File: src/rtl/reel_pixel_renderer.sv
// Slot-machine reel pixel renderer: maps VGA timing to three scrolling reel
// windows, fetches texels from an external synchronous ROM and drives RGB332
// with syncs delayed to match the three-stage pixel pipeline.
module reel_pixel_renderer #(
    parameter logic [9:0] REEL_Y0      = 10'd48,
    parameter logic [7:0] BG_COLOR     = 8'h01,
    parameter logic [7:0] BORDER_COLOR = 8'hF4,
    parameter logic [7:0] LINE_COLOR   = 8'hFC
) (
    input  logic        clk,
    input  logic        reset,
    input  logic [10:0] hcount,
    input  logic [9:0]  vcount,
    input  logic        active_video,
    input  logic        hsync_in,
    input  logic        vsync_in,
    input  logic        wr_en,
    input  logic [1:0]  wr_reel,
    input  logic [9:0]  wr_offset,
    input  logic        win_line,
    output logic [12:0] rom_addr,
    input  logic [7:0]  rom_data,
    output logic [2:0]  red,
    output logic [2:0]  green,
    output logic [1:0]  blue,
    output logic        hsync,
    output logic        vsync,
    output logic        frame_start
);

    typedef enum logic [2:0] {
        REG_BLANK,
        REG_LINE,
        REG_WINDOW,
        REG_BORDER,
        REG_BG
    } region_t;

    localparam logic [9:0] WIN_Y1 = REEL_Y0 + 10'd384;
    localparam logic [9:0] BRD_Y0 = REEL_Y0 - 10'd4;
    localparam logic [9:0] BRD_Y1 = REEL_Y0 + 10'd388;

    logic [9:0]  shadow0, shadow1, shadow2;
    logic [9:0]  offset0, offset1, offset2;
    logic        win_line_active;
    logic        commit;

    logic [10:0] x;
    logic [9:0]  y;
    logic [2:0]  in_w, in_b;
    logic [1:0]  reel_sel;
    logic [10:0] reel_x0;
    logic [9:0]  off_sel;
    logic [2:0]  sym_base;
    logic [9:0]  strip_row;
    logic [10:0] x_rel;
    logic        in_window, in_border, on_line;
    region_t     region_next;
    logic [12:0] addr_next;
    logic        unused_bits;

    region_t     region1, region2;
    logic [2:0]  hs_pipe, vs_pipe;
    logic [7:0]  color_q;

    assign x      = hcount - 11'd144;
    assign y      = vcount - 10'd35;
    assign commit = (hcount == 11'd0) && (vcount == 10'd0);

    // Low strip/column bits fall below the 4x texel scale and are not needed.
    assign unused_bits = &{1'b0, strip_row[1:0], x_rel[10:7], x_rel[1:0]};

    // Classify the current pixel and build the texel ROM address.
    always_comb begin
        in_w = {(x >= 11'd448) && (x < 11'd576),
                (x >= 11'd256) && (x < 11'd384),
                (x >= 11'd64)  && (x < 11'd192)};
        in_b = {(x >= 11'd444) && (x < 11'd580),
                (x >= 11'd252) && (x < 11'd388),
                (x >= 11'd60)  && (x < 11'd196)};
        reel_sel = 2'd0;
        reel_x0  = 11'd64;
        off_sel  = offset0;
        sym_base = 3'd0;
        if (in_b[1]) begin
            reel_sel = 2'd1;
            reel_x0  = 11'd256;
            off_sel  = offset1;
            sym_base = 3'd3;
        end else if (in_b[2]) begin
            reel_sel = 2'd2;
            reel_x0  = 11'd448;
            off_sel  = offset2;
            sym_base = 3'd6;
        end
        strip_row = y - REEL_Y0 + off_sel;
        x_rel     = x - reel_x0;
        in_window = active_video && (y >= REEL_Y0) && (y < WIN_Y1) && (|in_w);
        in_border = active_video && (y >= BRD_Y0) && (y < BRD_Y1) && (|in_b) && !in_window;
        on_line   = in_window && win_line_active && ((y == 10'd239) || (y == 10'd240));
        if (!active_video)   region_next = REG_BLANK;
        else if (on_line)    region_next = REG_LINE;
        else if (in_window)  region_next = REG_WINDOW;
        else if (in_border)  region_next = REG_BORDER;
        else                 region_next = REG_BG;
        addr_next = {strip_row[9:7] + sym_base, strip_row[6:2], x_rel[6:2]};
    end

    // Shadow offset writes from the MCU and atomic commit at frame start.
    always_ff @(posedge clk) begin
        if (reset) begin
            shadow0         <= '0;
            shadow1         <= '0;
            shadow2         <= '0;
            offset0         <= '0;
            offset1         <= '0;
            offset2         <= '0;
            win_line_active <= 1'b0;
            frame_start     <= 1'b0;
        end else begin
            if (wr_en) begin
                case (wr_reel)
                    2'd0:    shadow0 <= wr_offset;
                    2'd1:    shadow1 <= wr_offset;
                    2'd2:    shadow2 <= wr_offset;
                    default: ;
                endcase
            end
            // Commit reads the pre-write shadows, so a same-cycle write waits a frame.
            if (commit) begin
                offset0         <= shadow0;
                offset1         <= shadow1;
                offset2         <= shadow2;
                win_line_active <= win_line;
            end
            frame_start <= commit;
        end
    end

    // Three-stage pixel pipeline: address/region, ROM wait, colour select.
    always_ff @(posedge clk) begin
        if (reset) begin
            rom_addr <= '0;
            region1  <= REG_BLANK;
            region2  <= REG_BLANK;
            hs_pipe  <= 3'b111;
            vs_pipe  <= 3'b111;
            color_q  <= '0;
        end else begin
            rom_addr <= addr_next;
            region1  <= region_next;
            region2  <= region1;
            hs_pipe  <= {hs_pipe[1:0], hsync_in};
            vs_pipe  <= {vs_pipe[1:0], vsync_in};
            case (region2)
                REG_BLANK:  color_q <= 8'h00;
                REG_LINE:   color_q <= LINE_COLOR;
                REG_WINDOW: color_q <= rom_data;
                REG_BORDER: color_q <= BORDER_COLOR;
                default:    color_q <= BG_COLOR;
            endcase
        end
    end

    assign red   = color_q[7:5];
    assign green = color_q[4:2];
    assign blue  = color_q[1:0];
    assign hsync = hs_pipe[2];
    assign vsync = vs_pipe[2];

endmodule

File: config.mk
export PLATFORM = asap7
export DESIGN_NAME = reel_pixel_renderer
export DESIGN_NICKNAME = d
export VERILOG_FILES = /design/src/rtl/reel_pixel_renderer.sv
export SDC_FILE = /design/constraint.sdc
export NUM_CORES = 1
export LEC_CHECK = 0
export BUFFER_PORTS_ARGS = -buffer_cell BUFx2_ASAP7_75t_R
export CAP_MARGIN = 20
export CORE_MARGIN = 3
export CORE_UTILIZATION = 61
export CORNER = TC
export CTS_BUF_LIST = BUFx4_ASAP7_75t_R BUFx8_ASAP7_75t_R BUFx16f_ASAP7_75t_R
export CTS_CLUSTER_DIAMETER = 50
export DETAILED_ROUTE_END_ITERATION = 6
export MAX_ROUTING_LAYER = M5
export PLACE_DENSITY = 0.84
export SETUP_SLACK_MARGIN = 5.0
export SYNTH_ARGS = -nofsm -noshare
export SYNTH_HDL_FRONTEND = slang
export SYNTH_SLANG_ARGS = --single-unit
export TNS_END_PERCENT = 10
File: constraint.sdc
# times in ps, capacitances in fF
create_clock -name clk -period 1710 [get_ports clk]
set_input_delay 256.5 -clock clk [delete_from_list [all_inputs] [get_ports clk]]
set_output_delay 256.5 -clock clk [all_outputs]
set_load 1 [all_outputs]
; Yosys cells after proc, flatten, opt, wreduce, memory -nomap -nowiden
; Index checks and enable logic that the tools add are counted.
[word_totals]
wordCells = 85
mem_bits_ro = 0
latch_bits = 0
inputBits = 48
register_bits = 95
mem_count = 0
mem_bits_rw = 0
[classes]
shift = 0
order_cmp = 16
n_div = 0
n_mux = 9
add_sub_neg = 6
n_reduce_logical = 30
n_mul = 0
n_eq_ne = 7
bitwise = 1
[op_table]
columns = operator, n
row1 = >= comparator 11 x 9 -> 1 bit (second input constant), 3
row2 = case mux 8 bit (4 select lines), 1
row3 = less-than comparator 11 x 10 -> 1 bit (second input constant), 2
row4 = less-than comparator 11 x 8 -> 1 bit (second input constant), 2
row5 = less-than comparator 11 x 9 -> 1 bit (second input constant), 2
row6 = equality test 10 x 8 -> 1 bit (second input constant), 2
row7 = >= comparator 10 x 6 -> 1 bit (second input constant), 2
row8 = less-than comparator 10 x 9 -> 1 bit (second input constant), 2
row9 = 2-to-1 mux 10 bit, 2
row10 = subtractor 10 x 6 -> 10 bit (second input constant), 2
row11 = logical AND 1 bit, 16
row12 = >= comparator 11 x 6 -> 1 bit (second input constant), 1
row13 = >= comparator 11 x 7 -> 1 bit (second input constant), 1
row14 = >= comparator 11 x 8 -> 1 bit (second input constant), 1
row15 = zero test 11 bit, 1
row16 = subtractor 11 x 8 -> 11 bit (second input constant), 1
row17 = adder 10 bit, 1
row18 = zero test 10 bit, 1
row19 = 2-to-1 mux 3 bit, 3
row20 = OR reduction 3 bit, 3
row21 = 2-to-1 mux 7 bit, 1
row22 = subtractor 7 bit, 1
row23 = equality test 3 x 2 -> 1 bit (second input constant), 2
row24 = AND reduction 2 bit, 3
row25 = other kinds (13), 13

; Depth between registers and ports, before layout
; Gate-level depths: netlist of run 1.
[depth]
word_depth = 10
depth_mapped = 17
depth_no_buf = 15

; Worst setup path before layout of run 1
; Ideal clock, no wire load.
[synth_timing]
path_kind = input-to-reg
from = input port hcount[5]
to = register rom_addr[12]
required_time_ps = 1703.1
slack_ps = 924.9
stages = 17
arrival_ps = 778.2
cell_sequence = BUFx4f > OR3x2 > AO21x1 > AOI22x1 > OR2x2 > BUFx3 > OA22x2 > OAI21x1 > XOR2x2 > AND3x1 > FAx1 > AO21x1 > AO221x1 > AND3x1 > OR3x1 > OA211x2 > OR4x1
[synth_via]
elab_chain_cells = 7
elab_cells_between_ends = 13
cone_classes = add/sub (3) / order compare (4) / mux (4) / reduce/logical (2)
[synth_lines]
columns = item, line
row1 = start: declaration, 12  ; input logic [10:0] hcount,
row2 = subtractor 11 x 8 -> 11 bit (*), 66  ; assign x = hcount - 11'd144;
row3 = >= comparator 11 x 9 -> 1 bit or less-than comparator 11 x 10 -> 1 bit (tied branches), 78  ; in_b = {(x >= 11'd444) && (x < 11'd580),
row4 = logical AND 1 bit, 78
row5 = 2-to-1 mux 10 bit, 90  ; end else if (in_b[2]) begin
row6 = 2-to-1 mux 10 bit, 85  ; if (in_b[1]) begin
row7 = adder 10 bit, 96  ; strip_row = y - REEL_Y0 + off_sel;
row8 = adder 3 bit (*), 106  ; addr_next = {strip_row[9:7] + sym_base, strip_row[6:2], x_rel[6:2]};
row9 = end signal: assignment, 150  ; rom_addr <= addr_next;
row10 = end: declaration, 21  ; output logic [12:0] rom_addr,
; Every way passes the cells marked *; elsewhere a longest branch is shown, timed or not.
; A chain may end at the register's enable or synchronous reset.

; Worst setup path in the final report of run 1
[layout_timing]
from = input port hcount[4]
to = register rom_addr[12]
; The elaborated chain is that of the path after synthesis.

==> results of run 1 <==
## power by group
part	switching, mW	leakage (nW)	total, mW	internal [mW]
clock network	0.0249	1.96	0.0377	0.0129
logic	0.0152	49.9	0.0290	0.0138
registers	0.00119	21.0	0.0696	0.0684
## area by class of cell
class / instances / share of cell area
Clock buffer: 10 / 0.0120
Clock inverter: 6 / 0.0122
Inverter: 90 / 0.0465
Multi-Input combinational cell: 398 / 0.514
Sequential cell: 95 / 0.326
Tap cell: 80 / 0.0275
Timing Repair Buffer: 72 / 0.0620
## Yosys cell counts (12+ instances only)
cell	n	area, um2
DFFHQNx1	95	27.7
OA211x2	72	8.40
OR3x1	20	1.75
XNOR2x2	15	2.41
OR4x1	15	1.53
AND2x2	20	1.75
INVx1	90	3.94
AO21x1	13	1.14
NOR2x1	22	1.92
XOR2x2	12	1.92
NAND2x1	85	7.44
OA21x2	22	2.25
AND3x1	18	1.57
BUFx2	26	1.90
## cells by family after synthesis
group | synth area share
simple gates | 0.247
xor+xnor | 0.0556
fa+ha+maj | 0.00861
buf+inv | 0.0839
flops | 0.356
compound gates | 0.249
## path summary, 6_finish.rpt
path                                               from                      end  slack, ps  depth (start not counted)
worst min-delay path              hs_pipe[1]$_SDFF_PP1_    hs_pipe[2]$_SDFF_PP1_         45                          1
worst min register to register    hs_pipe[1]$_SDFF_PP1_    hs_pipe[2]$_SDFF_PP1_         45                          1
worst max-delay path                          hcount[4]  rom_addr[12]$_SDFF_PP0_        928                         16
worst max register to register  offset2[1]$_SDFFE_PP0P_  rom_addr[12]$_SDFF_PP0_       1288                         11
## metrics by stage
stage | total power, mW | utilization | cells | hold WS, ps
floorplan | 0.0956 | - | 615 | 45.7
global placement | 0.101 | 0.683 | 735 | 45.8
detailed placement | 0.101 | 0.683 | 735 | 46.4
CTS | 0.137 | 0.700 | 751 | 45.5
global route | 0.140 | 0.700 | 751 | 45.9
finish | 0.136 | 0.700 | 751 | 45.2
## worst register-to-register path, stage by stage, from the launching register on
cell      delay [ps]
DFFHQNx1          63
OA22x2            31
OAI21x1           15
XOR2x2            42
AND3x1            32
FAx1              29
AO21x1            34
AO221x1           36
AND3x1            22
OR3x1             39
OA211x2           41
OR4x1             38
## layer usage
layer | GRT usage | wire length (um)
M6 | - | 0
M7 | - | 0
M3 | 0.126 | 772
M5 | 0.0329 | 117
M4 | 0.0202 | 147
M2 | 0.132 | 580
## sequential cells by signal, indices dropped and copies added (netlist names)
register and count:
color_q 8, frame_start 1, hs_pipe 3, offset0 10
offset1 10, offset2 10, region1 3, region2 3
rom_addr 13, shadow0 10, shadow1 10, shadow2 10
vs_pipe 3, win_line_active 1
==> qor.csv, run 1 <==
stage;metric;value;unit
status;status;finished clean;
synthesis;Mapped Cells;615;
cells_and_area;share of layout cells above drive strength 1;0.387;
setup_path;Crit. End Element;flop;
timing;Final Hold Fails;0;
timing;setup tns final;0;ps
placement;DP HPWL;1260;um
synthesis;Ys Warns;1;
cells_and_area;Multi-input gate area;43.6;um2
clocking;CTS Sinks;95;
clocking;Root Buffer;BUFx4;
placement;Port Buffers;71;
grt;GRT overflow;0;
die;die height;17.3;um
route;Vias;5582;
route;DR WL/cell;2.15;um
route;post-DR vias/cell;7.43;
route;Total Routed Length;1620;um
cells_and_area;commonest non-fill, non-tap cells in the layout;DFFHQNx1 (95), INVx1 (89), NAND2x1 (85);
pwr;pwr dens;1610;nW/um2
setup_path;critical path type;in -> reg;
synthesis;most common flop cell mapped by yosys;DFFHQNx1;
clocking;cts bufs inserted;9;
clocking;clock-pin slew on the worst setup and hold paths;31;ps
setup_path;Crit-path slowest cell;NAND2x1;
grt;vias in the first global route;5057;
cells_and_area;post-route cell area;84.9;um2
route;Final ANT Viol Nets;0;
synthesis;Post-Syn Area per Cell;0.127;um2
grt;total global-route track usage;0.0831;
cells_and_area;Ant. Diodes;0;
placement;RePlAce Congestion;0.698;
synthesis;share of flip-flops with an asynchronous set or reset;0;
timing;final worst slack;928;ps
clocking;CTS tree;done;
timing;Max-slew headroom;0.261;
timing;RSZ-0062 raised after global routing;false;
timing;Final setup viols;0;
pwr;Peak VDD IR;970;uV
grt;largest net degree at the start of global routing;80;
die;Die X;17.3;um
clocking;worst skew pair latency;68;ps
clocking;Post-CTS Hold Fix Bufs;0;
route;DR pass1 iterations;4;
setup_path;Worst Path Required;1776;ps
clocking;post-CTS sizing;0;
pwr;P_leak;72.9;nW
synthesis;Post-Syn Nets;665;
route;drt drc;0;
die;die area;299;um2
setup_path;crit-path max FO;14;
setup_path;Critical Path AT;848;ps
placement;DP Area;82.9;um2
cells_and_area;Layout area overhead;9.08;%
cells_and_area;fillcell total;649;
cells_and_area;Storage cell area;27.7;um2
clocking;H-tree depth;3;
synthesis;count of cell types in the netlist;44;
timing;minimum clock period;782;ps
timing;Tcrit/Tclk final;0.457;
timing;Slew Limit Fails;0;
setup_path;CP max stage delay;61;ps
synthesis;sequential-to-total area share from yosys stat;0.356;
synthesis;Post-Syn Area;77.9;um2
placement;worst slack, placed;863;ps
cells_and_area;Nets;716;
cells_and_area;most common cell after layout, fill and taps aside;DFFHQNx1;
synthesis;Yosys reg bits;95;
clocking;Post-CTS Setup Inserts;0;
grt;wire length of the first global-routing pass;2530;um
setup_path;crit-path leading delay family;simple AND/OR/NAND/NOR gates;
setup_path;critical path cell sequence;BUFx2 > OR3x2 > NAND2x1 > AOI22x1 > OR2x2 > NAND2x1 > OAI21x1 > XOR2x2 > AND3x1 > FAx1 > AO21x1 > AO221x1 > AND3x1 > OR3x1 > OA211x2 > OR4x1;
setup_path;CP startpoint kind;input port;
job;# Max-Cap Violations;0;
die;Ports;72;
die;core footprint;121;um2
timing;skew final;5.26;ps
setup_path;Buf+Inv Stages, Crit Path;1;
timing;Fmax achieved;1280;MHz
min_path;Worst Hold Class;reg -> reg;
timing;Least-Margin Pin Slew;236;ps
die;Initial Util;0.642;
clocking;clock tree buffer depth;2;
die;row count;40;
route;initial DRC count;272;
(Power assumes the default switching activity.)
==> run 2, diff against run 1 <==
--- a/config.mk
+++ b/config.mk
@@ -8,13 +8,13 @@
 export BUFFER_PORTS_ARGS = -buffer_cell BUFx2_ASAP7_75t_R
 export CAP_MARGIN = 20
 export CORE_MARGIN = 3
-export CORE_UTILIZATION = 61
+export CORE_UTILIZATION = 53
 export CORNER = TC
 export CTS_BUF_LIST = BUFx4_ASAP7_75t_R BUFx8_ASAP7_75t_R BUFx16f_ASAP7_75t_R
 export CTS_CLUSTER_DIAMETER = 50
 export DETAILED_ROUTE_END_ITERATION = 6
 export MAX_ROUTING_LAYER = M5
-export PLACE_DENSITY = 0.84
+export PLACE_DENSITY = 0.78
 export SETUP_SLACK_MARGIN = 5.0
 export SYNTH_ARGS = -nofsm -noshare
 export SYNTH_HDL_FRONTEND = slang
==> constraint.sdc (replaced) <==
# times in ps, capacitances in fF
create_clock -name clk -period 715 [get_ports clk]
set_input_delay 107.25 -clock clk [delete_from_list [all_inputs] [get_ports clk]]
set_output_delay 107.25 -clock clk [all_outputs]
set_load 1 [all_outputs]
==> run 2 against run 1 <==
Effect of this change: cell count increased by 1.2%; utilization fell by 10 points; via count decreased by 2.2%; first-iteration DRC count is 3.7% lower; routed wire length shrank 5.0%.
==> qor.csv, run 2 (synthesis gave the netlist of run 1 again) <==
stage;metric;value;unit
cells_and_area;Top reg by flops;rom_addr;
clocking;clock-pin slew on the worst setup and hold paths;31;ps
timing;RSZ-0062 raised after global routing;false;
cells_and_area;Final Util;0.598;
cells_and_area;post-route cell area;86.0;um2
route;DR WL/cell;2.02;um
timing;Tcrit/Tclk final;0.837;
cells_and_area;commonest non-fill, non-tap cells in the layout;DFFHQNx1 (95), INVx1 (89), NAND2x1 (85);
route;initial DRC count;262;
min_path;Hold Crit Endpoint;hs_pipe[2]$_SDFF_PP1_;
min_path;Worst Hold Class;reg -> reg;
cells_and_area;most common cell after layout, fill and taps aside;DFFHQNx1;
clocking;post-CTS sizing;0;
timing;minimum clock period;598;ps
clocking;worst skew pair latency;68;ps
placement;Placed Cells;744;
clocking;clock tree buffer depth;2;
setup_path;R2R depth;11;
die;die area;328;um2
route;DR pass1 iterations;4;
setup_path;Crit. End Element;flop;
timing;Max-slew headroom;0.216;
route;Total Routed Length;1540;um
die;row count;44;
route;Final ANT Viol Nets;0;
placement;DP HPWL;1190;um
cells_and_area;final non-filler cell total;760;
route;M3 Routed Length;678;um
placement;Port Buffers;71;
timing;Final setup viols;0;
setup_path;crit-path leading delay family;simple AND/OR/NAND/NOR gates;
die;core footprint;144;um2
setup_path;Critical Path AT;661;ps
setup_path;CP max stage delay;54;ps
grt;largest net degree at the start of global routing;80;
grt;vias in the first global route;5000;
cells_and_area;Nets;717;
cells_and_area;share of layout cells above drive strength 1;0.388;
clocking;Post-CTS Setup Inserts;0;
die;Die X;18.1;um
setup_path;Worst Path Required;778;ps
setup_path;Buf+Inv Stages, Crit Path;1;
job;# Max-Cap Violations;0;
placement;RePlAce Congestion;0.607;
pwr;Peak VDD IR;1270;uV
placement;worst slack, placed;50.3;ps
timing;Final Hold Fails;0;
setup_path;critical register-to-register path endpoint;rom_addr[12]$_SDFF_PP0_;
status;status;finished clean;
die;die height;18.1;um
setup_path;r2r setup slk;299;ps
clocking;cts bufs inserted;9;
timing;Fmax achieved;1670;MHz
route;Vias;5459;
clocking;Root Buffer;BUFx4;
min_path;WHS Path Cells;1;
route;DRT M2 WL;569;um
grt;total global-route track usage;0.0732;
grt;GRT overflow;0;
clocking;CTS Sinks;95;
timing;skew final;5.28;ps
timing;final worst slack;117;ps
pwr;pwr dens;3900;nW/um2
cells_and_area;Largest register FFs;13;
cells_and_area;Ant. Diodes;0;
setup_path;Crit-path slowest cell;OR2x2;
clocking;Post-CTS Hold Fix Bufs;0;
setup_path;critical path type;in -> reg;
timing;Slew Limit Fails;0;
timing;Least-Margin Pin Slew;251;ps
clocking;CTS tree;done;
setup_path;Critical R2R Launch;offset2[1]$_SDFFE_PP0P_;
timing;setup tns final;0;ps
die;Ports;72;
die;Initial Util;0.542;
placement;DP Area;83.2;um2
setup_path;crit-path max FO;14;
cells_and_area;Layout area overhead;10.4;%
clocking;H-tree depth;3;
min_path;HP Start;hs_pipe[1]$_SDFF_PP1_;
setup_path;CP startpoint kind;input port;
setup_path;critical path cell sequence;BUFx2 > OR3x2 > AO21x1 > AOI22x1 > OR2x2 > OA22x2 > OAI21x1 > XOR2x2 > AND3x1 > FAx1 > AO21x1 > AO221x1 > AND3x1 > OR3x1 > OA211x2 > OR4x1;
grt;wire length of the first global-routing pass;2420;um
route;drt drc;0;
route;post-DR vias/cell;7.18;
route;DR WL M4;155;um
pwr;P_leak;73.5;nW
[run 2: changes by cell type in the layout (fill, tap and decap cells not counted), sizes merged]
cell     previous run  this run
INV                94        92
BUF                82        83
CKINVDC             2         4
[run 2: stage by stage]
step	hold WS, ps	power (mW)
floorplan	45.7	0.229
finish	42.3	0.335
CTS	43.4	0.336
global placement	45.8	0.241
detailed placement	46.4	0.242
global route	45.5	0.345
[run 2: routing by layer]
| layer | vias up | global-route usage | share of wire |
|---|---|---|---|
| M1 | 2208 | - | - |
| M2 | 2890 | 0.120 | 0.37 |
| M3 | 287 | 0.102 | 0.44 |
| M4 | 74 | 0.0204 | 0.10 |
| M5 | 0 | 0.0339 | 0.087 |
| M6 | 0 | - | 0 |
| M7 | - | - | 0 |
[run 2: worst max-delay path by stage]
stage	from	endpoint	cells past startpoint
floorplan	hcount[5]	rom_addr[12]$_SDFF_PP0_	17
global placement	hcount[4]	rom_addr[12]$_SDFF_PP0_	16
detailed placement	hcount[4]	rom_addr[12]$_SDFF_PP0_	16
global route	hcount[4]	rom_addr[12]$_SDFF_PP0_	16
finish	hcount[4]	rom_addr[12]$_SDFF_PP0_	16
CTS	hcount[4]	rom_addr[12]$_SDFF_PP0_	16
[run 2: final cells by class]
cell class,count,area [um2]
Clock buffer,10,1.24
Clock inverter,6,1.52
Fill cell,730,57.7
Inverter,90,3.95
Multi-Input combinational cell,398,43.6
Sequential cell,95,27.7
Tap cell,88,2.57
Timing Repair Buffer,73,5.35
[run 2: power breakdown]
part	total [mW]	switching [mW]	internal, mW
clock network	0.0993	0.0608	0.0385
registers	0.166	0.00288	0.163
logic	0.0693	0.0359	0.0333
total	0.335	0.0997	0.235
==> run 3, diff against run 2 <==
==> constraint.sdc (replaced) <==
# times in ps, capacitances in fF
create_clock -name clk -period 520 [get_ports clk]
set_input_delay 78 -clock clk [delete_from_list [all_inputs] [get_ports clk]]
set_output_delay 78 -clock clk [all_outputs]
set_load 1 [all_outputs]
==> run 3 against run 2 <==
Effect of this change: cell count up 9.5%; sequential cell count unchanged; design area up 6.6%; via count up 5.8%; sequential power up 38%; critical path type unchanged; first-iteration DRC count down 23%; critical endpoint unchanged.
==> qor.csv, run 3 (synthesis gave the netlist of run 1 again) <==
stage;metric;value;unit
grt;largest net degree at the start of global routing;69;
route;DRT M2 WL;603;um
job;# Max-Cap Violations;0;
timing;Slew Limit Fails;0;
route;initial DRC count;201;
route;Vias;5773;
timing;Tcrit/Tclk final;0.962;
setup_path;Worst Path Required;581;ps
clocking;clock-pin slew on the worst setup and hold paths;27;ps
setup_path;critical path type;in -> reg;
route;Final ANT Viol Nets;0;
cells_and_area;final non-filler cell total;832;
die;Initial Util;0.542;
timing;minimum clock period;500;ps
grt;total global-route track usage;0.0765;
die;die area;328;um2
placement;RePlAce Congestion;0.629;
clocking;H-tree depth;3;
timing;setup tns final;0;ps
timing;Least-Margin Pin Slew;178;ps
cells_and_area;share of layout cells above drive strength 1;0.449;
die;row count;44;
placement;Placed Cells;816;
cells_and_area;Largest register FFs;13;
placement;Port Buffers;71;
clocking;Post-CTS Setup Inserts;0;
setup_path;Crit. End Element;flop;
route;DR WL M4;147;um
timing;skew final;5.17;ps
cells_and_area;Multi-input gate area;43.7;um2
clocking;cts bufs inserted;9;
clocking;Post-CTS Hold Fix Bufs;0;
min_path;WHS Path Cells;2;
cells_and_area;Storage cell area;27.7;um2
pwr;Peak VDD IR;1680;uV
die;die height;18.1;um
route;DR pass1 iterations;6;
pwr;pwr dens;5170;nW/um2
setup_path;Critical Path AT;561;ps
cells_and_area;fillcell total;736;
clocking;Root Buffer;BUFx4;
grt;wire length of the first global-routing pass;2530;um
grt;GRT overflow;0;
cells_and_area;commonest non-fill, non-tap cells in the layout;DFFHQNx1 (95), INVx1 (89), NAND2x1 (84);
route;drt drc;0;
timing;Final setup viols;0;
pwr;P_leak;83.6;nW
placement;DP HPWL;1290;um
cells_and_area;Ant. Diodes;0;
route;Total Routed Length;1610;um
cells_and_area;most common cell after layout, fill and taps aside;DFFHQNx1;
status;status;finished clean;
clocking;CTS Sinks;95;
clocking;post-CTS sizing;0;
die;Ports;72;
timing;Final Hold Fails;0;
grt;vias in the first global route;5213;
pwr;Pwr Total;0.474;mW
route;DR WL/cell;1.94;um
setup_path;CP startpoint kind;input port;
clocking;worst skew pair latency;68;ps
die;core footprint;144;um2
cells_and_area;Top reg by flops;rom_addr;
cells_and_area;Nets;789;
timing;Fmax achieved;2000;MHz
setup_path;R2R depth;11;
min_path;Worst Hold Class;in -> reg;
clocking;CTS tree;done;
clocking;clock tree buffer depth;2;
cells_and_area;Layout area overhead;17.6;%
route;M3 Routed Length;750;um
route;post-DR vias/cell;6.94;
timing;Max-slew headroom;0.444;
timing;RSZ-0062 raised after global routing;false;
setup_path;crit-path max FO;11;
die;Die X;18.1;um
==> run 3: changes by cell type in the layout (fill, tap and decap cells not counted), sizes merged <==
cell,previous run,this run
INV,92,95
BUF,83,156
CKINVDC,4,0
==> run 3: path summary, 6_finish.rpt <==
| path | from | end | slack (ps) |
|---|---|---|---|
| setup / recovery | hcount[5] | rom_addr[12]$_SDFF_PP0_ | 20 |
| hold / removal | rom_data[1] | color_q[1]$_SDFF_PP0_ | 25 |
| setup reg to reg | offset2[1]$_SDFFE_PP0P_ | rom_addr[12]$_SDFF_PP0_ | 121 |
| hold reg to reg | vs_pipe[1]$_SDFF_PP1_ | vs_pipe[2]$_SDFF_PP1_ | 45 |
==> run 3: power breakdown <==
group	switching, mW	internal, mW
Combinational	0.0532	0.0593
Sequential	0.00395	0.225
Clock	0.0769	0.0556
==> run 3: worst max-delay path, stage by stage <==
cell and delay, ps:
BUFx2 21, OR3x2 46, OR2x2 28, AO21x1 26, AO21x2 36, BUFx3 31, OA211x2 36, AO221x2 44
OR2x2 29, OA211x2 36, AO221x1 41, XOR2x2 37, OA211x2 33, OR4x1 36
==> run 3: through the flow <==
step | hold slack (ps) | instance area [um2] | setup slack [ps] | util
floorplan | 45.7 | 78.4 | -71.1 | -
global placement | 45.9 | 89.7 | -38.8 | 0.624
detailed placement | 46.4 | 89.7 | -44.8 | 0.624
CTS | 23.1 | 91.6 | 24.6 | 0.637
global route | 20.7 | 91.6 | 10.6 | 0.637
finish | 25.2 | 91.6 | 19.9 | 0.637
==> run 3: routing by layer <==
| metal | GRT usage | share of wire |
|---|---|---|
| M2 | 0.123 | 0.37 |
| M3 | 0.114 | 0.47 |
| M6 | - | 0 |
| M5 | 0.0274 | 0.068 |
| M7 | - | 0 |
| M4 | 0.0223 | 0.091 |
==> run 3: cell type report <==
class,instances,share of cell area
multi-input cells,398,0.477
flip-flops and latches,95,0.302
repair buffers,145,0.129
inverters,90,0.0431
well taps,88,0.0280
clock buffers,11,0.0154
clock inverters,5,0.00493
